`src/rtl/mips_pkg.sv`:
```
// -----------------------------------------------------------------------------
// mips_pkg
// Shared definitions for the MIPS architectural-state dumper: dumper FSM
// states, register-file geometry, memory word geometry and the beat record
// held in the output slot.
// -----------------------------------------------------------------------------
package mips_pkg;

    // Number of architectural general-purpose registers dumped first.
    localparam int REG_COUNT      = 32;

    // Memory bytes packed into one memory beat.
    localparam int BYTES_PER_WORD = 4;

    // Dumper sequencing states.
    typedef enum logic [2:0] {
        IDLE       = 3'd0,
        REGS       = 3'd1,
        MEM_GATHER = 3'd2,
        MEM_WAIT   = 3'd3,
        FINISH     = 3'd4
    } dump_state_e;

    // One output beat: payload plus sideband tags.
    typedef struct packed {
        logic [31:0] data;
        logic        kind;   // 0 = register beat, 1 = memory-word beat
        logic [7:0]  index;  // register number or memory word index
        logic        last;   // final beat of the dump
    } dump_beat_t;

endpackage

```
`src/rtl/mips_state_dumper_packer.sv`:
```
// -----------------------------------------------------------------------------
// dump_word_packer
// Collects data-memory bytes one per cycle into a 32-bit big-endian word.
// The byte at the lowest address ends up in bits 31:24. A word completes on
// its 4th byte or early on the final valid byte of memory; lanes that were
// never filled read as zero, which zero-pads the final partial word.
//
// Ports:
//   clk, rst_n     clock, asynchronous active-low reset
//   clear          discard any partially gathered word
//   shift_en       byte_in is valid this cycle and is consumed
//   byte_in        next memory byte (ascending addresses)
//   final_byte     byte_in is the last byte of memory; force completion
//   word_out       word formed by the bytes so far plus byte_in
//   word_complete  word_out is a finished word this cycle
// -----------------------------------------------------------------------------
module dump_word_packer
    import mips_pkg::*;
(
    input  logic        clk,
    input  logic        rst_n,
    input  logic        clear,
    input  logic        shift_en,
    input  logic [7:0]  byte_in,
    input  logic        final_byte,
    output logic [31:0] word_out,
    output logic        word_complete
);

    localparam logic [1:0] LANE_LAST = 2'(BYTES_PER_WORD - 1);

    // Earlier bytes of the current word; newest byte sits in the low lane.
    logic [23:0] acc_q;
    logic [23:0] acc_d;
    // Number of bytes already held in acc_q.
    logic [1:0]  lane_q;
    logic [1:0]  lane_d;

    // Left-justify held bytes plus the incoming byte so unfilled lanes are zero.
    always_comb begin
        word_out = 32'h0000_0000;
        case (lane_q)
            2'd0:    word_out = {byte_in, 24'h00_0000};
            2'd1:    word_out = {acc_q[7:0], byte_in, 16'h0000};
            2'd2:    word_out = {acc_q[15:0], byte_in, 8'h00};
            2'd3:    word_out = {acc_q[23:0], byte_in};
            default: word_out = 32'h0000_0000;
        endcase
        word_complete = shift_en & ((lane_q == LANE_LAST) | final_byte);
    end

    // Next-state for the shift register and lane counter.
    always_comb begin
        acc_d  = acc_q;
        lane_d = lane_q;
        if (clear) begin
            acc_d  = 24'h00_0000;
            lane_d = 2'd0;
        end else if (word_complete) begin
            // The completed word leaves via word_out; start the next one empty.
            acc_d  = 24'h00_0000;
            lane_d = 2'd0;
        end else if (shift_en) begin
            acc_d  = {acc_q[15:0], byte_in};
            lane_d = lane_q + 2'd1;
        end else begin
            acc_d  = acc_q;
            lane_d = lane_q;
        end
    end

    // Packer state registers.
    always_ff @(posedge clk or negedge rst_n) begin
        if (!rst_n) begin
            acc_q  <= 24'h00_0000;
            lane_q <= 2'd0;
        end else begin
            acc_q  <= acc_d;
            lane_q <= lane_d;
        end
    end

endmodule

```
`src/rtl/mips_state_dumper.sv`:
```
// -----------------------------------------------------------------------------
// mips_state_dumper
// On a start request, streams the MIPS architectural state out over a
// valid/ready beat interface: registers 0..31 first (one beat each), then the
// first MEM_BYTES bytes of data memory packed big-endian into 32-bit words
// (final partial word zero-padded). done pulses one cycle after the final
// beat is accepted.
//
// Parameters:
//   MEM_BYTES    number of data-memory bytes dumped (1..1024)
//
// Ports:
//   clk, rst_n   clock, asynchronous active-low reset
//   start        one-cycle dump request (honoured only when idle)
//   busy, done   dump in progress / one-cycle completion pulse
//   reg_rd_addr  register-file read index;  reg_rd_data returns combinationally
//   mem_rd_addr  data-memory byte address;  mem_rd_data returns combinationally
//   dump_valid/dump_ready  beat handshake
//   dump_data/kind/index/last  beat payload and tags
// -----------------------------------------------------------------------------
module mips_state_dumper
    import mips_pkg::*;
#(
    parameter int MEM_BYTES = 100
) (
    input  logic        clk,
    input  logic        rst_n,
    input  logic        start,
    output logic        busy,
    output logic        done,
    output logic [4:0]  reg_rd_addr,
    input  logic [31:0] reg_rd_data,
    output logic [9:0]  mem_rd_addr,
    input  logic [7:0]  mem_rd_data,
    output logic        dump_valid,
    input  logic        dump_ready,
    output logic [31:0] dump_data,
    output logic        dump_kind,
    output logic [7:0]  dump_index,
    output logic        dump_last
);

    // The byte address counter is one bit wider than mem_rd_addr so it can
    // reach MEM_BYTES = 1024, the "all bytes read" value.
    localparam logic [10:0] MEM_END  = 11'(MEM_BYTES);
    localparam logic [10:0] MEM_LAST = 11'(MEM_BYTES - 1);
    localparam logic [4:0]  REG_LAST = 5'(REG_COUNT - 1);

    dump_state_e state_q;
    dump_state_e state_d;
    logic        busy_q;
    logic        busy_d;
    logic        done_q;
    logic        done_d;
    logic        valid_q;
    logic        valid_d;
    dump_beat_t  slot_q;
    dump_beat_t  slot_d;
    dump_beat_t  pend_q;   // completed memory word waiting for the slot
    dump_beat_t  pend_d;
    logic [4:0]  reg_addr_q;
    logic [4:0]  reg_addr_d;
    logic [10:0] mem_addr_q;
    logic [10:0] mem_addr_d;

    logic        handshake_s;
    logic        loadable_s;
    logic        pk_clear_s;
    logic        pk_shift_s;
    logic        pk_final_s;
    logic [31:0] pk_word_s;
    logic        pk_complete_s;
    dump_beat_t  reg_beat_s;
    dump_beat_t  mem_beat_s;

    dump_word_packer u_packer (
        .clk           (clk),
        .rst_n         (rst_n),
        .clear         (pk_clear_s),
        .shift_en      (pk_shift_s),
        .byte_in       (mem_rd_data),
        .final_byte    (pk_final_s),
        .word_out      (pk_word_s),
        .word_complete (pk_complete_s)
    );

    // Handshake qualification and the candidate beats for the slot.
    always_comb begin
        handshake_s = valid_q & dump_ready;
        loadable_s  = ~valid_q | dump_ready;
        pk_final_s  = (mem_addr_q == MEM_LAST);

        reg_beat_s.data  = reg_rd_data;
        reg_beat_s.kind  = 1'b0;
        reg_beat_s.index = {3'b000, reg_addr_q};
        reg_beat_s.last  = 1'b0;

        // Word index is the byte address / 4 of any byte in the word.
        mem_beat_s.data  = pk_word_s;
        mem_beat_s.kind  = 1'b1;
        mem_beat_s.index = mem_addr_q[9:2];
        mem_beat_s.last  = pk_final_s;
    end

    // FSM next-state, slot loading and read-address sequencing.
    always_comb begin
        state_d    = state_q;
        busy_d     = busy_q;
        done_d     = 1'b0;
        valid_d    = valid_q;
        slot_d     = slot_q;
        pend_d     = pend_q;
        reg_addr_d = reg_addr_q;
        mem_addr_d = mem_addr_q;
        pk_clear_s = 1'b0;
        pk_shift_s = 1'b0;

        // An accepted beat empties the slot unless a new one is loaded below.
        if (handshake_s) begin
            valid_d = 1'b0;
            slot_d  = '0;
        end else begin
            valid_d = valid_q;
        end

        case (state_q)
            IDLE: begin
                // reg_addr_q is held at 0 here so register 0 is on
                // reg_rd_data in the very cycle start arrives.
                reg_addr_d = 5'd0;
                mem_addr_d = 11'd0;
                if (start) begin
                    slot_d     = reg_beat_s;
                    valid_d    = 1'b1;
                    busy_d     = 1'b1;
                    reg_addr_d = 5'd1;
                    pk_clear_s = 1'b1;
                    state_d    = REGS;
                end else begin
                    busy_d = 1'b0;
                end
            end

            REGS: begin
                if (loadable_s) begin
                    slot_d  = reg_beat_s;
                    valid_d = 1'b1;
                    if (reg_addr_q == REG_LAST) begin
                        reg_addr_d = 5'd0;
                        state_d    = MEM_GATHER;
                    end else begin
                        reg_addr_d = reg_addr_q + 5'd1;
                    end
                end else begin
                    reg_addr_d = reg_addr_q;
                end
            end

            MEM_GATHER: begin
                if (mem_addr_q < MEM_END) begin
                    pk_shift_s = 1'b1;
                    mem_addr_d = mem_addr_q + 11'd1;
                    if (pk_complete_s) begin
                        if (loadable_s) begin
                            slot_d  = mem_beat_s;
                            valid_d = 1'b1;
                        end else begin
                            pend_d  = mem_beat_s;
                            state_d = MEM_WAIT;
                        end
                    end else begin
                        pend_d = pend_q;
                    end
                end else if (handshake_s && slot_q.last) begin
                    // Every byte is read and the final beat just left.
                    busy_d  = 1'b0;
                    done_d  = 1'b1;
                    state_d = FINISH;
                end else begin
                    state_d = MEM_GATHER;
                end
            end

            MEM_WAIT: begin
                if (loadable_s) begin
                    slot_d  = pend_q;
                    valid_d = 1'b1;
                    state_d = MEM_GATHER;
                end else begin
                    state_d = MEM_WAIT;
                end
            end

            FINISH: begin
                reg_addr_d = 5'd0;
                mem_addr_d = 11'd0;
                state_d    = IDLE;
            end

            default: begin
                busy_d     = 1'b0;
                valid_d    = 1'b0;
                slot_d     = '0;
                reg_addr_d = 5'd0;
                mem_addr_d = 11'd0;
                state_d    = IDLE;
            end
        endcase
    end

    // State and output registers.
    always_ff @(posedge clk or negedge rst_n) begin
        if (!rst_n) begin
            state_q    <= IDLE;
            busy_q     <= 1'b0;
            done_q     <= 1'b0;
            valid_q    <= 1'b0;
            slot_q     <= '0;
            pend_q     <= '0;
            reg_addr_q <= 5'd0;
            mem_addr_q <= 11'd0;
        end else begin
            state_q    <= state_d;
            busy_q     <= busy_d;
            done_q     <= done_d;
            valid_q    <= valid_d;
            slot_q     <= slot_d;
            pend_q     <= pend_d;
            reg_addr_q <= reg_addr_d;
            mem_addr_q <= mem_addr_d;
        end
    end

    assign busy        = busy_q;
    assign done        = done_q;
    assign reg_rd_addr = reg_addr_q;
    assign mem_rd_addr = mem_addr_q[9:0];
    assign dump_valid  = valid_q;
    assign dump_data   = slot_q.data;
    assign dump_kind   = slot_q.kind;
    assign dump_index  = slot_q.index;
    assign dump_last   = slot_q.last;

endmodule

```
`config.mk`:
```
export PLATFORM = asap7
export DESIGN_NAME = mips_state_dumper
export DESIGN_NICKNAME = d
export VERILOG_FILES = /design/src/rtl/mips_pkg.sv /design/src/rtl/mips_state_dumper_packer.sv /design/src/rtl/mips_state_dumper.sv
export SDC_FILE = /design/constraint.sdc
export NUM_CORES = 1
export LEC_CHECK = 0
export ABC_AREA = 1
export ABC_CLOCK_PERIOD_IN_PS = 430
export BUFFER_PORTS_ARGS = -buffer_cell BUFx2_ASAP7_75t_R
export CORE_ASPECT_RATIO = 0.5
export CORE_MARGIN = 2
export CORE_UTILIZATION = 60
export CORNER = BC
export CTS_CLUSTER_DIAMETER = 40
export DETAILED_ROUTE_END_ITERATION = 6
export GPL_TIMING_DRIVEN = 1
export PLACE_DENSITY = 0.83
export SLEW_MARGIN = 15
export SYNTH_ARGS = -nofsm -noshare
export SYNTH_HDL_FRONTEND = slang
export SYNTH_SLANG_ARGS = --single-unit
```
`constraint.sdc`:
```
# times in ps, capacitances in fF
create_clock -name clk -period 430 [get_ports clk]
set_clock_uncertainty 10 [all_clocks]
set_input_delay 43 -clock clk [delete_from_list [all_inputs] [get_ports clk]]
set_output_delay 43 -clock clk [all_outputs]
set_load 2 [all_outputs]
```
==> Word level (Yosys, flattened, before mapping) <==
Cells that the tools add are included.
{ "op_classes": {"addsub": 3, "order_cmp": 1, "eq_ne": 17, "n_mux": 46, "n_bitwise": 9, "n_reduce_logical": 12} }
{ "ops": {"columns": ["cell", "n"], "rows": [
  ["$mux 42", 7],
  ["$pmux 42 s5", 1],
  ["$pmux 32 s4", 1],
  ["$mux 24", 3],
  ["$pmux 11 s2", 1],
  ["$mux 3", 7],
  ["$mux 1", 16],
  ["$pmux 5 s3", 1],
  ["$ne 2x2->1 const B", 6],
  ["$pmux 3 s4", 1],
  ["$add 11x1->11 const B", 1],
  ["$eq 11x7->1 const B", 1],
  ["$lt 11x7->1 const B", 1],
  ["$mux 11", 1],
  ["$mux 5", 2],
  ["$eq 3x2->1 const B", 2],
  ["$mux 2", 3],
  ["$ne 3x3->1 const B", 2],
  ["$add 5x1->5 const B", 1],
  ["$eq 5x5->1 const B", 1],
  ["$not 1->1", 5],
  ["$reduce_and 5->1", 1],
  ["$eq 2x2->1 const B", 2],
  ["$pmux 1 s4", 1],
  ["16 further kinds", 20]
]} }
{ "totals": {"reg_bits": 132, "inputBits": 44, "output_inout_bits": 60, "elab_cells": 104} }

==> Depth between registers and ports, before layout <==
Gate-level depths: netlist of the first run.
{ "depth": {"word_depth": 7, "ltp_mapped": 11, "depth_no_buf": 9} }

==> Modules after synthesis <==
Synthesis of the first run repeated with hierarchy kept, for this count alone.
{ "unflattened": {"hier_cells": 1129, "area_unflattened_um2": 139.720} }
{ "by_module_without_submodules": {"columns": ["mod", "n_inst", "cells_per_inst", "area_per_inst_um2", "seq_area_each_um2"], "rows": [
  ["mips_state_dumper", 1, 903, 110.648, 40.182],
  ["dump_word_packer", 1, 226, 29.073, 9.856]
]} }

==> Worst setup path before layout of the first run <==
Ideal clock, no wire load.
{ "synth_timing": {"path_kind": "register to register", "startpoint": "register mem_addr_q[5]", "endpoint": "register slot_q, in the netlist dump_data[19]", "arrival_time_ps": 199.6, "setup_slack_ps": 205.2, "stages_incl_launch_ff": 10, "n_path_buf": 2, "cell_sequence": "DFFASRHQNx1 > NOR2x2 > OAI21x1 > NAND2x2 > AOI21x1 > OAI21x1 > BUFx6f > BUFx12f > AOI21x1 > OAI21x1"} }
{ "synth_rtl": {"columns": ["item", "line_no", "rtl"], "rows": [
  ["start, declared", "mips_state_dumper.sv:63", "logic [10:0] mem_addr_q;"],
  ["start signal, assigned", "mips_state_dumper.sv:230", "mem_addr_q <= mem_addr_d;"],
  ["end signal, assigned", "mips_state_dumper.sv:227", "slot_q <= slot_d;"],
  ["end, declared", "mips_state_dumper.sv:57", "dump_beat_t slot_q;"]
]} }

==> results.cfg, run 1 <==
[placement]
postPlaceCellArea_sq_um = 132
hpwl_um = 1960
place_congestion = 0.588
port_buffers = 103

[sta]
slew_headroom_pct = 32.2
maxSlewViolCount = 0
rsz0062_at_grt = false
worst_pin_slew_ps = 217
fin_setup_tns_ps = 0
fmax_mhz = 3280
setup_viol = 0
min_period_over_period_pct = 70.9
hold_violations = 0
fin_crit_ps = 305

[setup_path]
cp.required_ps = 475
crit_family = simple AND/OR/NAND/NOR gates
cp_max_fo = 21
cpPeakStageDelay_ps = 51
cp.depth = 8
endpoint = dump_data[28]
path_buf_inv = 2
crit_top_cell = NOR2x1
worst_setup_path_start_kind = register
ff2ff_setup_slack_ps = 125
crit_path_end_kind = register
worst_path_max_delay_cell = DFFASRHQNx1
r2r-start = dump_valid
cp_data_arrival_time_ps = 350
cp_cell_sequence = NOR2x1, BUFx3, NOR2x1, NOR2x2, BUFx6f, OAI22x1, AOI21x1, OAI21x1
startpoint = dump_valid
rr_worst_depth = 8
r2r_end = dump_data[28]
path_class = reg2reg

[route]
drc = 0
postRouteWirelength_um = 2740
antenna_left = 0
route.m3.wl_um = 1370
routedLengthm2_um = 903
wl_m4_um = 369
via_per_inst = 7.48
vias = 8982
dr.pass1.iters = 4
post_drt_wl_per_cell_um = 2.28
drt-initial-drc-count = 209

[final_layout]
antenna_cells = 0
multi_input_area_sq_um = 58.1
syn2layout_area_growth_pct = 15.5
final_area_sq_um = 141
final_nets = 1160
layout-drive-gt1-share_pct = 24.3
nFillCells = 968
ff_latch_area_sq_um = 50.0

[logic_synthesis]
yosys-top-cells-area = DFFASRHQNx1 41%, OAI21x1 7.7%, AOI21x1 7.4%
netlist_instances = 869
synth_area_leader_cell = DFFASRHQNx1
synth_top_area_share_pct = 41.0
synth-warning-count = 1
ys.flop_type = DFFASRHQNx1
yosys_register_bits = 132
synth_cell_type_count = 36
synth.top_cells.by_count = 132 x DFFASRHQNx1, 130 x INVx1, 81 x OAI21x1, 77 x AOI21x1, 69 x NOR2x1
synth.avg_cell_area_sq_um = 0.140
synth_seq_area_share_pct = 41.0
syn_area_sq_um = 122
synthArstFlopShare_pct = 100
synth_most_common_cell = DFFASRHQNx1

[clocking]
cts_sinks = 132
clkSlewWorstSetupHoldPaths_ps = 13
cts_max_level = 4
ctsResizeCount = 0
cts_buffer_depth = 2
clk_latency_ps = 62
clockRootBuffer = BUFx4
cts_setup_buffers = 0
cts_buffers = 17
cts_tree = done
cts-hold-fix-buffers = 46

[grt]
grt_overflow = 0
grt_pass1_vias = 8102
grt_use_total_pct = 9.77
grt_pass1_wl_um = 4310
grt_max_degree = 68

[floorplanning]
num_rows = 36
die_h_um = 14.1
die_area_sq_um = 340
coreArea_sq_um = 195
die_x_um = 24.2
io_pins = 104
start_util_pct = 62.5

[power_and_ir_drop]
power.leakage_nw = 65.5
powerDensity_mw_per_mm2 = 18800
vdd_drop_max_mv = 5.79

[status]
status = complete, no violations

[hold_path]
hold_class = in2async

[run]
maxCapViolations = 0
==> registers in the layout (all words and copies together), names as in the netlist <==
signal           cells
pend_q              42
dump_kind            1
busy                 1
reg_rd_addr          5
state_q              3
dump_last            1
dump_data           32
mem_addr_q          11
dump_index           8
dump_valid           1
u_packer.lane_q      2
u_packer.acc_q      24
done                 1
==> cells by family after synthesis <==
logic type             synth area share (%)
AO/OA/AOI/OAI                          33.2
buffers and inverters                  11.4
AND/OR/NAND/NOR                        14.3
flip-flops                             41.0
XOR/XNOR                              0.131
other                                0.0358
==> final cells by class <==
class / instances / share of cell area (%)
well taps: 72 / 1.49
tie cells: 132 / 4.10
clock buffers: 23 / 3.26
flip-flops and latches: 132 / 35.5
clock inverters: 9 / 0.548
multi-input cells: 513 / 41.2
inverters: 158 / 5.25
repair buffers: 162 / 8.61
==> through the flow <==
step | setup WS (ps) | power [mW] | utilization [%] | hold slack, ps | instances
after detailed placement | 127 | 2.13 | 67.7 | 27.0 | 1123
after CTS | 130 | 2.64 | 72.2 | 0.0467 | 1201
after floorplan | 205 | 1.96 | - | 16.1 | 1000
after global routing | 121 | 2.73 | 72.2 | 0.654 | 1201
final | 125 | 2.65 | 72.2 | 2.03 | 1201
after global placement | 132 | 2.10 | 67.7 | 27.4 | 1123
==> worst min-delay path by stage <==
stage | end | slack, ps
floorplan | busy | 16
global placement | pend_q[9] | 27
detailed placement | pend_q[9] | 27
CTS | u_packer.acc_q[1] | 0.05
global route | u_packer.acc_q[0] | 0.7
finish | u_packer.lane_q[1] | 2
==> worst reg2reg max path, delay by kind of cell, from the launching register on <==
| kind | cells | stage delay [ps] |
|---|---|---|
| DFF | 1 | 51 |
| buffers and inverters | 2 | 80 |
| AOI/OAI and AO/OA | 3 | 57 |
| and+or+nand+nor | 3 | 102 |
==> metal layers <==
metal | GRT usage [%] | up-vias | part of all wire (%)
M1 | - | 3245 | -
M6 | 0 | 0 | 0
M3 | 20.4 | 716 | 50
M5 | 2.29 | 0 | 3.2
M7 | 0 | - | 0
M4 | 2.95 | 93 | 13
M2 | 22.0 | 4928 | 33
==> where the power goes <==
group / switching [mW] / internal [mW] / total, mW
Clock: 0.204 / 0.309 / 0.513
Combinational: 0.842 / 0.472 / 1.31
Sequential: 0.158 / 0.664 / 0.821
Total: 1.20 / 1.44 / 2.65
==> layout by cell type (no fill, tap or decap), drive strengths merged, types with 3 or more instances in the layout <==
master,count
OA21,3
OAI22,58
OAI21,81
AND4,4
AO221,7
DFFASRHQN,132
AOI21,77
NAND3,4
AOI22,42
NAND2,48
AND3,9
AND2,29
AO22,11
TIEHI,132
AO21,53
NOR2,76
OR4,3
BUF,185
INV,167
Power figures use the tool's default switching activity.
==> inputs of run 2 (changes only) <==
--- a/config.mk
+++ b/config.mk
@@ -5,17 +5,17 @@
 export SDC_FILE = /design/constraint.sdc
 export NUM_CORES = 1
 export LEC_CHECK = 0
-export ABC_AREA = 1
-export ABC_CLOCK_PERIOD_IN_PS = 430
+export ABC_AREA = 0
+export ABC_CLOCK_PERIOD_IN_PS = 270
 export BUFFER_PORTS_ARGS = -buffer_cell BUFx2_ASAP7_75t_R
 export CORE_ASPECT_RATIO = 0.5
 export CORE_MARGIN = 2
-export CORE_UTILIZATION = 60
+export CORE_UTILIZATION = 53
 export CORNER = BC
 export CTS_CLUSTER_DIAMETER = 40
 export DETAILED_ROUTE_END_ITERATION = 6
 export GPL_TIMING_DRIVEN = 1
-export PLACE_DENSITY = 0.83
+export PLACE_DENSITY = 0.78
 export SLEW_MARGIN = 15
 export SYNTH_ARGS = -nofsm -noshare
 export SYNTH_HDL_FRONTEND = slang
==> constraint.sdc (replaced) <==
# times in ps, capacitances in fF
create_clock -name clk -period 270 [get_ports clk]
set_clock_uncertainty 10 [all_clocks]
set_input_delay 27 -clock clk [delete_from_list [all_inputs] [get_ports clk]]
set_output_delay 27 -clock clk [all_outputs]
set_load 2 [all_outputs]
==> results.cfg, run 2 <==
[status]
status = complete, no violations

[clocking]
cts_buffer_depth = 2
clk_latency_ps = 64
clkSlewWorstSetupHoldPaths_ps = 13
clockRootBuffer = BUFx4
cts_max_level = 4
cts_sinks = 132
cts_buffers = 17
cts_tree = done

[final_layout]
antenna_cells = 0
layout-drive-gt1-share_pct = 37.8
final_area_sq_um = 131
largest_reg_flops = 42
final_cells = 1116
layout_common_cells = 186 x BUFx2, 132 x DFFASRHQNx1, 132 x TIEHIx1, 111 x INVx1, 56 x NAND2x1
final_nets = 1075
layout_commonest_cell = BUFx2
regMostFlops = pend_q
syn2layout_area_growth_pct = 23.3

[route]
drt-initial-drc-count = 313
antenna_left = 0
postRouteWirelength_um = 2760
dr.pass1.iters = 6
post_drt_wl_per_cell_um = 2.47
vias = 8834
via_per_inst = 7.92
drc = 0

[sta]
fin_hold_ws_ps = 1.20
fmax_mhz = 3750
slew_headroom_pct = 63.3
maxSlewViolCount = 0
min_period_over_period_pct = 98.9
rsz0062_at_grt = false
fin_setup_tns_ps = 0
worst_pin_slew_ps = 117
fin_crit_ps = 267
setup_viol = 0
hold_violations = 0

[setup_path]
path_class = reg2reg
cp.required_ps = 317
crit_path_end_kind = register
cp_max_fo = 24
worst_setup_path_start_kind = register
cp_data_arrival_time_ps = 314

[floorplanning]
num_rows = 36
die_area_sq_um = 336
start_util_pct = 54.7
coreArea_sq_um = 194
io_pins = 104
die_h_um = 14.0
die_x_um = 24.0

[logic_synthesis]
synth_top_area_share_pct = 47.3
netlist_instances = 723
synth_most_common_cell = DFFASRHQNx1
synth-warning-count = 1
synth_area_leader_cell = DFFASRHQNx1
synthArstFlopShare_pct = 100
synth_seq_area_share_pct = 47.3
yosys_register_bits = 132
yosys-top-cells-area = DFFASRHQNx1 47%, NAND2x1 4.6%, INVx1 4.6%
ys.flop_type = DFFASRHQNx1
syn_area_sq_um = 106
synth.avg_cell_area_sq_um = 0.146
synth_cell_type_count = 41
synth.top_cells.by_count = 132 x DFFASRHQNx1, 111 x INVx1, 56 x NAND2x1, 50 x AO21x1, 44 x BUFx2

[power_and_ir_drop]
powerDensity_mw_per_mm2 = 30900
vdd_drop_max_mv = 8.24
power.leakage_nw = 63.4

[placement]
hpwl_um = 1880
place_congestion = 0.608
postPlaceCellArea_sq_um = 119
dp_cells = 1000
port_buffers = 103

[grt]
grt_pass1_vias = 7649
grt_use_total_pct = 9.51
grt_overflow = 0
grt_pass1_wl_um = 4110
grt_max_degree = 38

[hold_path]
hold_class = in2reg

[run]
maxCapViolations = 0
[run 2: cell types whose count changed in the layout (fill, tap and decap cells not counted), sizes merged, moves of 22 or more]
cell	before	now
OA21	3	35
INV	167	121
AO221	7	29
AOI21	77	16
NOR2	76	17
BUF	185	239
OAI21	81	9
AOI22	42	0
AO222	0	23
OAI22	58	24
[run 2: worst max-delay path: stages, from the launching register on]
cell	delay, ps
DFFASRHQNx1	65
INVx5	7
BUFx3	19
OA211x2	43
AND2x4	31
AO222x2	37
AO221x1	23
BUFx2	14
[run 2: kinds of logic (layout without fill, tap and decap cells)]
kind of cell | count (synthesis) | in the layout | synth area share, %
AO/OA/AOI/OAI | 229 | 230 | 26.6
XOR/XNOR | 1 | 1 | 0.152
buffers and inverters | 171 | 360 | 9.50
flip-flops | 132 | 132 | 47.3
other | 1 | 132 | 0.0413
AND/OR/NAND/NOR | 189 | 189 | 16.5
[run 2: what timing repair did]
action / CTS / global route
hold buffers: 75 / 7
setup buffers: 0 / 1
setup endpoints to repair: 0 / 1
hold endpoints to repair: 89 / 7
gates resized for setup: 0 / 1
[run 2: layout make-up]
class	count	area, sq um
tie	132	5.77
clock buffer	24	4.56
multi-input combinational	420	45.9
clock inverter	8	0.744
timing repair buffer	215	16.4
tap	72	2.10
fill	942	63.1
inverter	113	5.02
sequential	132	50.0
[run 2: power by group]
part           switching [mW]  internal (mW)  total [mW]
clock network           0.327          0.486       0.813
registers               0.231           1.03        1.26
logic                    1.03          0.927        1.95
total                    1.58           2.44        4.03
[run 2: metrics by stage]
stage	setup WS, ps	total power, mW	util, %
detailed placement	13.7	3.15	61.4
CTS	2.74	3.99	67.0
finish	3.08	4.03	67.4
global route	0.624	4.14	67.4
floorplan	46.0	2.81	-
global placement	20.0	3.12	61.4
[run 2: per-layer routing]
layer	global-route usage (%)	vias to the layer above	part of all wire, %	routed length, um
M1	-	3055	-	-
M2	21.8	4826	33	900
M3	18.9	864	49	1340
M4	3.35	89	15	427
M5	2.37	0	3.3	91
M6	0	0	0	0
M7	0	-	0	0
[run 2: worst paths after layout]
path	slack [ps]	cells past startpoint	endpoint	start
max in group asynchronous	191	5	dump_data[29]	rst_n
min	1	4	u_packer.acc_q[0]	mem_rd_data[0]
max	3	7	dump_data[4]	state_q[0]
min reg2reg	29	1	u_packer.acc_q[16]	u_packer.acc_q[16]
min in group asynchronous	5	5	dump_data[31]	rst_n
max reg2reg	3	7	dump_data[4]	state_q[0]
